`src/rtl/usb_dev_rw_responder_if.sv`:
```
// ---------------------------------------------------------------------------
// usb_dev_rw_responder_if
//   Bundle of every non-clock signal around the read/write responder.
//   Message port   : msg_valid, msg_type[2:0], msg_data[63:0], msg_crc_ok
//   Response port  : resp_valid, resp_type[1:0], resp_data[63:0], resp_ready
//   Memory port    : mem_addr[15:0], mem_wdata[63:0], mem_we, mem_re,
//                    mem_rdata[63:0], mem_rvalid
//   Status pulses  : read_served, write_served, txn_abort
//   Modports: slave = responder view, master = protocol layer / memory view.
// ---------------------------------------------------------------------------
interface usb_dev_rw_responder_if;
   logic        msg_valid;
   logic [2:0]  msg_type;
   logic [63:0] msg_data;
   logic        msg_crc_ok;

   logic        resp_valid;
   logic [1:0]  resp_type;
   logic [63:0] resp_data;
   logic        resp_ready;

   logic [15:0] mem_addr;
   logic [63:0] mem_wdata;
   logic        mem_we;
   logic        mem_re;
   logic [63:0] mem_rdata;
   logic        mem_rvalid;

   logic        read_served;
   logic        write_served;
   logic        txn_abort;

   modport slave (
      input  msg_valid, msg_type, msg_data, msg_crc_ok, resp_ready,
             mem_rdata, mem_rvalid,
      output resp_valid, resp_type, resp_data, mem_addr, mem_wdata,
             mem_we, mem_re, read_served, write_served, txn_abort
   );

   modport master (
      output msg_valid, msg_type, msg_data, msg_crc_ok, resp_ready,
             mem_rdata, mem_rvalid,
      input  resp_valid, resp_type, resp_data, mem_addr, mem_wdata,
             mem_we, mem_re, read_served, write_served, txn_abort
   );
endinterface

```
`src/rtl/usb_dev_rw_responder.sv`:
```
// ---------------------------------------------------------------------------
// usb_dev_rw_responder
//   Device-side responder for the host page read/write transaction:
//     read : OUT_TOK, OUT_DATA(mempage), IN_TOK, device returns 64-bit DATA
//     write: OUT_TOK, OUT_DATA(mempage), OUT_TOK, OUT_DATA(64-bit data)
//   Ports:
//     clk     - clock
//     rst     - asynchronous reset, active-high
//     bus_if  - slave view of usb_dev_rw_responder_if (message, response,
//               page memory and status pulse signals)
//   Parameters:
//     TIMEOUT_CYCLES - idle cycles tolerated between packets before abort
//     MAX_RETRY      - read DATA resends allowed before abort
// ---------------------------------------------------------------------------
module usb_dev_rw_responder #(
   parameter int unsigned TIMEOUT_CYCLES = 255,
   parameter int unsigned MAX_RETRY      = 3
) (
   input  logic                  clk,
   input  logic                  rst,
   usb_dev_rw_responder_if.slave bus_if
);
   localparam logic [2:0] MSG_IN_TOK   = 3'b001;
   localparam logic [2:0] MSG_OUT_TOK  = 3'b010;
   localparam logic [2:0] MSG_OUT_DATA = 3'b011;
   localparam logic [2:0] MSG_HS_ACK   = 3'b101;
   localparam logic [2:0] MSG_HS_NAK   = 3'b110;

   localparam logic [1:0] RESP_ACK  = 2'b00;
   localparam logic [1:0] RESP_NAK  = 2'b01;
   localparam logic [1:0] RESP_DATA = 2'b10;

   localparam int CNT_W = $clog2(TIMEOUT_CYCLES + 1);
   localparam int RTY_W = (MAX_RETRY < 1) ? 1 : $clog2(MAX_RETRY + 1);
   localparam logic [CNT_W-1:0] CNT_LAST = CNT_W'(TIMEOUT_CYCLES - 1);
   localparam logic [RTY_W-1:0] RTY_MAX  = RTY_W'(MAX_RETRY);

   typedef enum logic [2:0] {
      S_IDLE, S_GET_PAGE, S_PAGE_HELD, S_RD_WAIT, S_RD_HS, S_WR_DATA
   } state_t;

   state_t            state_q, state_d;
   logic [CNT_W-1:0]  cnt_q, cnt_d;
   logic [RTY_W-1:0]  rty_q, rty_d;
   logic [15:0]       addr_q, addr_d;
   logic [63:0]       wdata_q, wdata_d;
   logic [63:0]       rdata_q, rdata_d;
   logic              resp_valid_q, resp_valid_d;
   logic [1:0]        resp_type_q, resp_type_d;
   logic              mem_we_q, mem_we_d;
   logic              mem_re_q, mem_re_d;
   logic              rd_srv_q, rd_srv_d;
   logic              wr_srv_q, wr_srv_d;
   logic              abort_q, abort_d;
   logic              clr;

   // Messages are only looked at while no response is waiting to be taken.
   logic msg_acc, is_in, is_out, is_good, is_bad, is_ack, is_nak, tmo;
   assign msg_acc = bus_if.msg_valid && !resp_valid_q;
   assign is_in   = msg_acc && (bus_if.msg_type == MSG_IN_TOK);
   assign is_out  = msg_acc && (bus_if.msg_type == MSG_OUT_TOK);
   assign is_good = msg_acc && (bus_if.msg_type == MSG_OUT_DATA) &&  bus_if.msg_crc_ok;
   assign is_bad  = msg_acc && (bus_if.msg_type == MSG_OUT_DATA) && !bus_if.msg_crc_ok;
   assign is_ack  = msg_acc && (bus_if.msg_type == MSG_HS_ACK);
   assign is_nak  = msg_acc && (bus_if.msg_type == MSG_HS_NAK);
   // Fires on the cycle that completes TIMEOUT_CYCLES idle cycles.
   assign tmo     = !resp_valid_q && (cnt_q == CNT_LAST);

   always_comb begin
      state_d      = state_q;
      cnt_d        = cnt_q;
      rty_d        = rty_q;
      addr_d       = addr_q;
      wdata_d      = wdata_q;
      rdata_d      = rdata_q;
      resp_valid_d = resp_valid_q;
      resp_type_d  = resp_type_q;
      mem_we_d     = 1'b0;
      mem_re_d     = 1'b0;
      rd_srv_d     = 1'b0;
      wr_srv_d     = 1'b0;
      abort_d      = 1'b0;
      clr          = 1'b0;

      if (resp_valid_q && bus_if.resp_ready) begin
         resp_valid_d = 1'b0;
      end

      case (state_q)
         S_IDLE: begin
            if (is_out) begin
               state_d = S_GET_PAGE;
            end else if (is_in) begin
               resp_valid_d = 1'b1;
               resp_type_d  = RESP_NAK;
            end
         end
         S_GET_PAGE: begin
            if (is_good) begin
               addr_d       = bus_if.msg_data[15:0];
               resp_valid_d = 1'b1;
               resp_type_d  = RESP_ACK;
               state_d      = S_PAGE_HELD;
            end else if (is_bad) begin
               resp_valid_d = 1'b1;
               resp_type_d  = RESP_NAK;
               clr          = 1'b1;
            end else if (tmo) begin
               abort_d = 1'b1;
               state_d = S_IDLE;
            end
         end
         S_PAGE_HELD: begin
            if (is_in) begin
               mem_re_d = 1'b1;
               rty_d    = '0;
               state_d  = S_RD_WAIT;
            end else if (is_out) begin
               state_d = S_WR_DATA;
            end else if (tmo) begin
               abort_d = 1'b1;
               state_d = S_IDLE;
            end
         end
         S_RD_WAIT: begin
            // The message port is deliberately ignored until memory answers.
            if (bus_if.mem_rvalid) begin
               rdata_d      = bus_if.mem_rdata;
               resp_valid_d = 1'b1;
               resp_type_d  = RESP_DATA;
               state_d      = S_RD_HS;
            end
         end
         S_RD_HS: begin
            if (is_ack) begin
               rd_srv_d = 1'b1;
               state_d  = S_IDLE;
            end else if (is_nak || tmo) begin
               if (rty_q < RTY_MAX) begin
                  // rdata_q still holds the page, so the resend is identical.
                  resp_valid_d = 1'b1;
                  resp_type_d  = RESP_DATA;
                  rty_d        = rty_q + 1'b1;
                  clr          = 1'b1;
               end else begin
                  abort_d = 1'b1;
                  state_d = S_IDLE;
               end
            end
         end
         S_WR_DATA: begin
            if (is_good) begin
               wdata_d      = bus_if.msg_data;
               mem_we_d     = 1'b1;
               wr_srv_d     = 1'b1;
               resp_valid_d = 1'b1;
               resp_type_d  = RESP_ACK;
               state_d      = S_IDLE;
            end else if (is_bad) begin
               resp_valid_d = 1'b1;
               resp_type_d  = RESP_NAK;
               clr          = 1'b1;
            end else if (tmo) begin
               abort_d = 1'b1;
               state_d = S_IDLE;
            end
         end
         default: state_d = S_IDLE;
      endcase

      // Idle counter: frozen while a response is pending and while memory
      // owns the transaction; never runs in IDLE.
      if ((state_d != state_q) || clr) begin
         cnt_d = '0;
      end else if (!resp_valid_q && (state_q != S_RD_WAIT) && (state_q != S_IDLE)) begin
         cnt_d = cnt_q + 1'b1;
      end
   end

   always_ff @(posedge clk or posedge rst) begin
      if (rst) begin
         state_q      <= S_IDLE;
         cnt_q        <= '0;
         rty_q        <= '0;
         addr_q       <= '0;
         wdata_q      <= '0;
         rdata_q      <= '0;
         resp_valid_q <= 1'b0;
         resp_type_q  <= RESP_ACK;
         mem_we_q     <= 1'b0;
         mem_re_q     <= 1'b0;
         rd_srv_q     <= 1'b0;
         wr_srv_q     <= 1'b0;
         abort_q      <= 1'b0;
      end else begin
         state_q      <= state_d;
         cnt_q        <= cnt_d;
         rty_q        <= rty_d;
         addr_q       <= addr_d;
         wdata_q      <= wdata_d;
         rdata_q      <= rdata_d;
         resp_valid_q <= resp_valid_d;
         resp_type_q  <= resp_type_d;
         mem_we_q     <= mem_we_d;
         mem_re_q     <= mem_re_d;
         rd_srv_q     <= rd_srv_d;
         wr_srv_q     <= wr_srv_d;
         abort_q      <= abort_d;
      end
   end

   assign bus_if.resp_valid   = resp_valid_q;
   assign bus_if.resp_type    = resp_type_q;
   assign bus_if.resp_data    = rdata_q;
   assign bus_if.mem_addr     = addr_q;
   assign bus_if.mem_wdata    = wdata_q;
   assign bus_if.mem_we       = mem_we_q;
   assign bus_if.mem_re       = mem_re_q;
   assign bus_if.read_served  = rd_srv_q;
   assign bus_if.write_served = wr_srv_q;
   assign bus_if.txn_abort    = abort_q;
endmodule

```
`src/flat_wrapper.sv`:
```
// flat-port wrapper written by rule: the top's interface ports become plain ports
module usb_dev_rw_responder_flat 
#(
   parameter int unsigned TIMEOUT_CYCLES = 255,
   parameter int unsigned MAX_RETRY      = 3
)
  (clk, rst, bus_if_msg_valid, bus_if_msg_type, bus_if_msg_data, bus_if_msg_crc_ok, bus_if_resp_ready, bus_if_mem_rdata, bus_if_mem_rvalid, bus_if_resp_valid, bus_if_resp_type, bus_if_resp_data, bus_if_mem_addr, bus_if_mem_wdata, bus_if_mem_we, bus_if_mem_re, bus_if_read_served, bus_if_write_served, bus_if_txn_abort);
  usb_dev_rw_responder_if bus_if_i ();
  input  logic clk;
  input  logic rst;
  input wire logic [$bits(bus_if_i.msg_valid)-1:0] bus_if_msg_valid;
  input wire logic [$bits(bus_if_i.msg_type)-1:0] bus_if_msg_type;
  input wire logic [$bits(bus_if_i.msg_data)-1:0] bus_if_msg_data;
  input wire logic [$bits(bus_if_i.msg_crc_ok)-1:0] bus_if_msg_crc_ok;
  input wire logic [$bits(bus_if_i.resp_ready)-1:0] bus_if_resp_ready;
  input wire logic [$bits(bus_if_i.mem_rdata)-1:0] bus_if_mem_rdata;
  input wire logic [$bits(bus_if_i.mem_rvalid)-1:0] bus_if_mem_rvalid;
  output wire logic [$bits(bus_if_i.resp_valid)-1:0] bus_if_resp_valid;
  output wire logic [$bits(bus_if_i.resp_type)-1:0] bus_if_resp_type;
  output wire logic [$bits(bus_if_i.resp_data)-1:0] bus_if_resp_data;
  output wire logic [$bits(bus_if_i.mem_addr)-1:0] bus_if_mem_addr;
  output wire logic [$bits(bus_if_i.mem_wdata)-1:0] bus_if_mem_wdata;
  output wire logic [$bits(bus_if_i.mem_we)-1:0] bus_if_mem_we;
  output wire logic [$bits(bus_if_i.mem_re)-1:0] bus_if_mem_re;
  output wire logic [$bits(bus_if_i.read_served)-1:0] bus_if_read_served;
  output wire logic [$bits(bus_if_i.write_served)-1:0] bus_if_write_served;
  output wire logic [$bits(bus_if_i.txn_abort)-1:0] bus_if_txn_abort;
  assign bus_if_i.msg_valid = bus_if_msg_valid;
  assign bus_if_i.msg_type = bus_if_msg_type;
  assign bus_if_i.msg_data = bus_if_msg_data;
  assign bus_if_i.msg_crc_ok = bus_if_msg_crc_ok;
  assign bus_if_i.resp_ready = bus_if_resp_ready;
  assign bus_if_i.mem_rdata = bus_if_mem_rdata;
  assign bus_if_i.mem_rvalid = bus_if_mem_rvalid;
  assign bus_if_resp_valid = bus_if_i.resp_valid;
  assign bus_if_resp_type = bus_if_i.resp_type;
  assign bus_if_resp_data = bus_if_i.resp_data;
  assign bus_if_mem_addr = bus_if_i.mem_addr;
  assign bus_if_mem_wdata = bus_if_i.mem_wdata;
  assign bus_if_mem_we = bus_if_i.mem_we;
  assign bus_if_mem_re = bus_if_i.mem_re;
  assign bus_if_read_served = bus_if_i.read_served;
  assign bus_if_write_served = bus_if_i.write_served;
  assign bus_if_txn_abort = bus_if_i.txn_abort;
  usb_dev_rw_responder #(.TIMEOUT_CYCLES(TIMEOUT_CYCLES), .MAX_RETRY(MAX_RETRY)) u_core (.clk(clk), .rst(rst), .bus_if(bus_if_i));
endmodule
```
`config.mk`:
```
export PLATFORM = asap7
export DESIGN_NAME = usb_dev_rw_responder_flat
export DESIGN_NICKNAME = d
export VERILOG_FILES = /design/src/rtl/usb_dev_rw_responder_if.sv /design/src/rtl/usb_dev_rw_responder.sv /design/src/flat_wrapper.sv
export SDC_FILE = /design/constraint.sdc
export NUM_CORES = 1
export LEC_CHECK = 0
export BUFFER_PORTS_ARGS = -buffer_cell BUFx2_ASAP7_75t_R
export CAP_MARGIN = 20
export CORE_UTILIZATION = 50
export CORNER = BC
export DETAILED_ROUTE_END_ITERATION = 7
export GPL_TIMING_DRIVEN = 0
export PLACE_DENSITY = 0.79
export SLEW_MARGIN = 40
export SYNTH_ARGS = -nofsm -noshare
export SYNTH_HDL_FRONTEND = slang
export SYNTH_SLANG_ARGS = --single-unit
export TNS_END_PERCENT = 5
```
`constraint.sdc`:
```
# times in ps, capacitances in fF
create_clock -name clk -period 1150 [get_ports clk]
set_input_delay 230 -clock clk [delete_from_list [all_inputs] [get_ports clk]]
set_output_delay 230 -clock clk [all_outputs]
set_load 5 [all_outputs]
```
==> impl_metrics.env, run 1 <==
export IMPL_hold_path_class="reg -> reg"
export IMPL_dp_hpwl_mm=2.01
export IMPL_finalWorstSetupSlack_ps=767
export IMPL_ioPinCount=289
export IMPL_worst_pin_slew_ps=60.7
export IMPL_grt_usage_pct=10.8
export IMPL_pre_cts_ws_ps=730
export IMPL_viasPerCell=6.10
export IMPL_via_count=8239
export IMPL_grt_pass1_vias=7677
export IMPL_p_sw_w=0.000400
export IMPL_hold_viol=0
export IMPL_postCtsSetupBuffers=0
export IMPL_critical_path_arrival_ps=153
export IMPL_synth_seq_cells=164
export IMPL_seq_area_um2=62.2
export IMPL_cp_max_fo=7
export IMPL_cts_tree="done"
export IMPL_io_buffers=288
export IMPL_initial_core_util_pct=51.1
export IMPL_yosysWarnings=1
export IMPL_rsz0062_at_grt="no"
export IMPL_seq_area_frac_synth_pct=56.4
export IMPL_wl_per_cell_um=1.88
export IMPL_swShare_pct=39.4
export IMPL_critPathCapture="bus_if_resp_valid"
export IMPL_ir_drop_v=0.00245
export IMPL_htreeDepth=4
export IMPL_mostFrequentLayoutCell="BUFx2"
export IMPL_clock_sinks=164
export IMPL_gp_congestion=0.571
export IMPL_period_minus_slack_ps=383
export IMPL_cpMaxStageDelayCell="DFFASRHQNx1"
export IMPL_critical_path_max_stage_delay_ps=39
export IMPL_n_antenna_cell=0
export IMPL_drc_errors=0
export IMPL_clock_latency_ps=63
export IMPL_cts_hold_buffers_added=0
export IMPL_reg2reg_to="u_core.bus_if.resp_type[0]$_DFFE_PP0P_"
export IMPL_grt_ovfl_total=0
export IMPL_crit_chain="BUFx3 > INVx2 > BUFx2"
export IMPL_setup_viol=0
export IMPL_die_w_um=16.9
export IMPL_reg2reg_depth=6
export IMPL_placementRows=54
export IMPL_die_y_um=16.9
export IMPL_p_comb_share_pct=46.1
export IMPL_cts_resized=0
export IMPL_internal_power_w=0.000616
export IMPL_whs_ps=38.8
export IMPL_fin_skew_ps=4.92
export IMPL_yosysUniqueCellTypes=36
export IMPL_critPathLaunchType="register"
export IMPL_reg2reg_slack_ps=903
export IMPL_synth_top_flop_cell="DFFASRHQNx1"
export IMPL_endpoint_kind="primary output"
export IMPL_worstSetupStartpoint="u_core.bus_if.resp_valid$_DFF_PP0_"
export IMPL_nNetsFinal=1368
export IMPL_maxSlewHeadroom_pct=81.0
export IMPL_timing_fmax_ghz=2.61
export IMPL_status="finished clean"
export IMPL_seq_power_share_pct=35.8
export IMPL_path_clk_slew_ps=14
export IMPL_slew_violations=0
export IMPL_root_buffer="BUFx4"
export IMPL_final_core_util_pct=68.8
export IMPL_cts_buffer_depth=2
export IMPL_clockPowerShare_pct=18.1
export IMPL_ant_nets=0
export IMPL_layout_common_cells="324 x BUFx2, 167 x INVx1, 164 x DFFASRHQNx1, 164 x TIEHIx1, 146 x OA21x2"
export IMPL_area_growth_pct=34.6
export IMPL_synth_async_sr_flop_share_pct=100
export IMPL_synth_avg_cell_area_um2=0.146
export IMPL_multi_input_area_um2=37.8
export IMPL_grt_pass1_wl_mm=3.90
export IMPL_critPathKind="reg -> out"
export IMPL_cap_violations=0
export IMPL_drive_above_1_share_pct=48.4
export IMPL_wl_mm=2.54
export IMPL_core_area_um2=216
export IMPL_nFillCells=1171
export IMPL_period_share_pct=33.3
export IMPL_firstDrtPassIters=4
export IMPL_die_area_um2=284
export IMPL_timing_rr_start="u_core.cnt_q[2]$_DFFE_PP0P_"
export IMPL_p_leak_nw=80.0
export IMPL_netlist_area_um2=110
export IMPL_cellPowerDensity_nw_per_um2=6850
export IMPL_drt_iter0_markers=113
export IMPL_syn_inst=756
export IMPL_grt_start_max_net_pins=37
export IMPL_setup_tns_ps=0
export IMPL_cts_buffers=17
export IMPL_crit_required_ps=920
==> area by class of cell <==
cell class | instances | area share (%)
Tap cell | 108 | 2.12
Sequential cell | 164 | 41.9
Buffer | 38 | 1.90
Multi-Input combinational cell | 384 | 25.5
Inverter | 169 | 5.01
Tie cell | 164 | 4.83
Clock buffer | 19 | 2.48
Timing Repair Buffer | 293 | 15.2
Clock inverter | 12 | 1.05
==> metal layers <==
layer  track usage [%]  vias to the layer above  part of all wire, %  wire (µm)
M7                   0                        -                    0          0
M5                5.08                        0                  8.0        202
M1                   -                     3100                    -          -
M2                24.1                     4346                   34        874
M4                4.18                      199                   12        314
M6                   0                        0                    0          0
M3                20.3                      594                   45       1140
==> how the worst min path moves through the flow <==
stage / to / depth (start not counted) / startpoint
floorplan: u_core.bus_if.resp_type[0]$_DFFE_PP0P_ / 1 / u_core.bus_if.resp_type[0]$_DFFE_PP0P_
finish: u_core.bus_if.resp_type[0]$_DFFE_PP0P_ / 1 / u_core.bus_if.resp_type[0]$_DFFE_PP0P_
global placement: u_core.bus_if.resp_type[0]$_DFFE_PP0P_ / 1 / u_core.bus_if.resp_type[0]$_DFFE_PP0P_
global route: u_core.bus_if.resp_type[0]$_DFFE_PP0P_ / 1 / u_core.bus_if.resp_type[0]$_DFFE_PP0P_
CTS: u_core.bus_if.resp_type[0]$_DFFE_PP0P_ / 1 / u_core.bus_if.resp_type[0]$_DFFE_PP0P_
detailed placement: u_core.bus_if.resp_type[0]$_DFFE_PP0P_ / 1 / u_core.bus_if.resp_type[0]$_DFFE_PP0P_
==> flip-flops by register name, summed over array words and instances, names as in the netlist <==
signal,count
u_core.bus_if.mem_addr,16
u_core.bus_if.mem_re,1
u_core.bus_if.mem_wdata,64
u_core.bus_if.mem_we,1
u_core.bus_if.read_served,1
u_core.bus_if.resp_data,64
u_core.bus_if.resp_type,2
u_core.bus_if.resp_valid,1
u_core.bus_if.txn_abort,1
u_core.cnt_q,8
u_core.rty_q,2
u_core.state_q,3
==> power by group through the flow <==
stage | combinational [W] | sequential (W) | clock (W)
floorplan | 0.000343 | 0.000367 | 0
detailed placement | 0.000469 | 0.000369 | 0
global placement | 0.000464 | 0.000371 | 0
global route | 0.000486 | 0.000368 | 0.000192
CTS | 0.000470 | 0.000365 | 0.000186
finish | 0.000469 | 0.000364 | 0.000184
==> logic make-up after synthesis <==
family | after synthesis | share of synthesized area [%]
AND/OR/NAND/NOR | 208 | 17.1
other | 1 | 0.0397
AO/OA/AOI/OAI | 170 | 16.4
flip-flops | 164 | 56.4
XOR/XNOR | 6 | 0.873
buffers and inverters | 207 | 9.27
==> through the flow <==
step | power [W] | cell area [µm²] | cells
2_1_floorplan | 0.000710 | 117 | 919
3_3_place_gp | 0.000835 | 142 | 1315
3_5_place_dp | 0.000838 | 143 | 1320
4_1_cts | 0.00102 | 148 | 1351
5_1_grt | 0.00105 | 148 | 1351
6_report | 0.00102 | 148 | 1351
==> critical path: cells and delay by family (launching register included) <==
kind	cells	cell delay, ps
buffers and inverters	3	50
DFF	1	39
==> cells in the mapped netlist (2+ instances only) <==
| master | count | area share, % |
|---|---|---|
| OR3x2 | 2 | 0.19 |
| BUFx2 | 35 | 2.3 |
| INVx1 | 168 | 6.7 |
| OR5x1 | 4 | 0.42 |
| AND2x2 | 10 | 0.79 |
| XNOR2x2 | 3 | 0.44 |
| BUFx3 | 3 | 0.24 |
| AND3x1 | 7 | 0.56 |
| NAND2x1 | 88 | 7.0 |
| OA21x2 | 146 | 14 |
| OR4x1 | 4 | 0.37 |
| AO21x1 | 7 | 0.56 |
| XOR2x2 | 3 | 0.44 |
| OAI21x1 | 4 | 0.42 |
| DFFASRHQNx1 | 164 | 56 |
| AO211x2 | 2 | 0.42 |
| OR3x1 | 6 | 0.48 |
| AOI221x1 | 2 | 0.37 |
| AND5x1 | 4 | 0.42 |
| NOR2x1 | 9 | 0.71 |
| AND4x1 | 3 | 0.28 |
| OR2x2 | 67 | 5.3 |
| NOR3x1 | 2 | 0.29 |
Power figures use the tool's default switching activity.
==> inputs of run 2 (changes only) <==
--- a/config.mk
+++ b/config.mk
@@ -7,11 +7,11 @@
 export LEC_CHECK = 0
 export BUFFER_PORTS_ARGS = -buffer_cell BUFx2_ASAP7_75t_R
 export CAP_MARGIN = 20
-export CORE_UTILIZATION = 50
+export CORE_UTILIZATION = 47
 export CORNER = BC
 export DETAILED_ROUTE_END_ITERATION = 7
 export GPL_TIMING_DRIVEN = 0
-export PLACE_DENSITY = 0.79
+export PLACE_DENSITY = 0.78
 export SLEW_MARGIN = 40
 export SYNTH_ARGS = -nofsm -noshare
 export SYNTH_HDL_FRONTEND = slang
==> constraint.sdc (replaced) <==
# times in ps, capacitances in fF
create_clock -name clk -period 320 [get_ports clk]
set_input_delay 64 -clock clk [delete_from_list [all_inputs] [get_ports clk]]
set_output_delay 64 -clock clk [all_outputs]
set_load 5 [all_outputs]
==> impl_metrics.env, run 2 (same netlist as run 1, synthesis figures left out) <==
export IMPL_cp_max_fo=5
export IMPL_cellPowerDensity_nw_per_um2=24700
export IMPL_crit_buf_inv=0
export IMPL_maxSlewHeadroom_pct=67.7
export IMPL_grt_usage_pct=10.1
export IMPL_layout_common_cells="324 x BUFx2, 167 x INVx1, 164 x DFFASRHQNx1, 164 x TIEHIx1, 146 x OA21x2"
export IMPL_viasPerCell=6.04
export IMPL_final_cell_area_um2=149
export IMPL_die_w_um=17.3
export IMPL_rsz0062_at_grt="no"
export IMPL_drt_iter0_markers=165
export IMPL_cts_resized=0
export IMPL_critPathLaunchType="register"
export IMPL_clock_sinks=164
export IMPL_cpMaxStageDelayCell="DFFASRHQNx1"
export IMPL_clock_latency_ps=62
export IMPL_cts_buffers=17
export IMPL_grt_pass1_vias=7777
export IMPL_cts_buffer_depth=2
export IMPL_cp_top_family="simple AND/OR/NAND/NOR gates"
export IMPL_drc_errors=0
export IMPL_status="finished clean"
export IMPL_ir_drop_v=0.00813
export IMPL_slew_violations=0
export IMPL_period_share_pct=76.3
export IMPL_period_minus_slack_ps=244
export IMPL_drive_above_1_share_pct=48.3
export IMPL_ant_nets=0
export IMPL_wl_mm=2.52
export IMPL_die_y_um=17.3
export IMPL_area_growth_pct=34.8
export IMPL_n_antenna_cell=0
export IMPL_critPathKind="reg -> reg"
export IMPL_crit_chain="OR3x2 > OR5x1 > NAND2x1 > AOI221x1 > OR3x1 > OAI21x1"
export IMPL_critPathCapture="u_core.bus_if.resp_type[0]$_DFFE_PP0P_"
export IMPL_dp_hpwl_mm=1.97
export IMPL_timing_fmax_ghz=4.10
export IMPL_wl_per_cell_um=1.86
export IMPL_cap_violations=0
export IMPL_io_buffers=288
export IMPL_via_count=8174
export IMPL_grt_start_max_net_pins=60
export IMPL_endpoint_kind="register"
export IMPL_crit_required_ps=367
export IMPL_setup_tns_ps=0
export IMPL_critical_path_max_stage_delay_ps=57
export IMPL_power_w=0.00367
export IMPL_hold_path_class="in -> reg"
export IMPL_p_comb_share_pct=45.6
export IMPL_seq_power_share_pct=35.7
export IMPL_timing_rr_start="u_core.cnt_q[2]$_DFFE_PP0P_"
export IMPL_nNetsFinal=1365
export IMPL_reg2reg_slack_ps=76
export IMPL_postCtsSetupBuffers=0
export IMPL_hold_viol=0
export IMPL_die_area_um2=300
export IMPL_reg2reg_depth=6
export IMPL_cp_depth=6
export IMPL_placementRows=56
export IMPL_ioPinCount=289
export IMPL_mostFrequentLayoutCell="BUFx2"
export IMPL_p_leak_nw=79.2
export IMPL_htreeDepth=4
export IMPL_grt_ovfl_total=0
export IMPL_cts_tree="done"
export IMPL_root_buffer="BUFx4"
export IMPL_placed_cell_area_um2=142
export IMPL_critical_path_arrival_ps=291
export IMPL_gp_congestion=0.560
export IMPL_swShare_pct=39.7
export IMPL_place_inst=1321
export IMPL_cts_hold_buffers_added=0
export IMPL_worst_pin_slew_ps=103
export IMPL_setup_viol=0
export IMPL_reg2reg_to="u_core.bus_if.resp_type[0]$_DFFE_PP0P_"
export IMPL_clockPowerShare_pct=18.7
export IMPL_worstSetupStartpoint="u_core.cnt_q[2]$_DFFE_PP0P_"
export IMPL_core_area_um2=231
export IMPL_grt_pass1_wl_mm=3.91
export IMPL_path_clk_slew_ps=13
export IMPL_layout_cells_non_filler=1353
export IMPL_fin_skew_ps=4.09
export IMPL_firstDrtPassIters=2
export IMPL_internal_power_w=0.00221
export IMPL_p_sw_w=0.00146
export IMPL_initial_core_util_pct=47.7
run 2: power groups by stage:
| stage | combinational, W | clock (W) | sequential [W] |
|---|---|---|---|
| after CTS | 0.00168 | 0.000691 | 0.00131 |
| after detailed placement | 0.00168 | 0 | 0.00133 |
| after global routing | 0.00173 | 0.000715 | 0.00133 |
| final | 0.00167 | 0.000684 | 0.00131 |
| after floorplan | 0.00123 | 0 | 0.00131 |
| after global placement | 0.00166 | 0 | 0.00133 |
run 2: worst reg2reg max path, stage by stage (launching register included):
cell         delay (ps)
DFFASRHQNx1          57
OR3x2                38
OR5x1                40
NAND2x1              23
AOI221x1             34
OR3x1                31
OAI21x1               6
run 2: how the worst min path moves through the flow:
stage	from	endpoint	slack, ps	depth (start not counted)
after floorplan	u_core.bus_if.resp_type[0]$_DFFE_PP0P_	u_core.bus_if.resp_type[0]$_DFFE_PP0P_	37	1
after global placement	u_core.bus_if.resp_type[0]$_DFFE_PP0P_	u_core.bus_if.resp_type[0]$_DFFE_PP0P_	38	1
after detailed placement	u_core.bus_if.resp_type[0]$_DFFE_PP0P_	u_core.bus_if.resp_type[0]$_DFFE_PP0P_	40	1
after CTS	bus_if_resp_ready	u_core.bus_if.resp_valid$_DFF_PP0_	5	2
after global routing	bus_if_resp_ready	u_core.bus_if.resp_valid$_DFF_PP0_	3	2
final	bus_if_resp_ready	u_core.bus_if.resp_valid$_DFF_PP0_	7	2
run 2: cell type report:
class | count | area (µm²)
fill | 1240 | 82.4
sequential | 164 | 62.2
multi-input combinational | 384 | 37.8
timing repair buffer | 290 | 21.6
inverter | 169 | 7.48
tie | 164 | 7.17
clock buffer | 19 | 3.62
tap | 112 | 3.27
buffer | 38 | 2.81
clock inverter | 13 | 2.62
run 2: per-stage QoR:
step / worst slack, ps / utilization [%] / hold WS (ps)
5_1_grt: 68.8 / 64.3 / 2.99
3_3_place_gp: 47.6 / 61.3 / 38.2
3_5_place_dp: 65.2 / 61.6 / 39.6
6_report: 75.9 / 64.3 / 6.91
4_1_cts: 77.0 / 64.3 / 5.07
2_1_floorplan: 96.1 / - / 36.9
run 2: metal layers:
metal	vias to the layer above	GRT usage, %	routed length (µm)
M7	-	0	0
M6	0	0	0
M5	0	5.22	219
M4	221	3.87	297
M3	596	19.1	1140
M2	4262	21.8	858
M1	3095	-	-
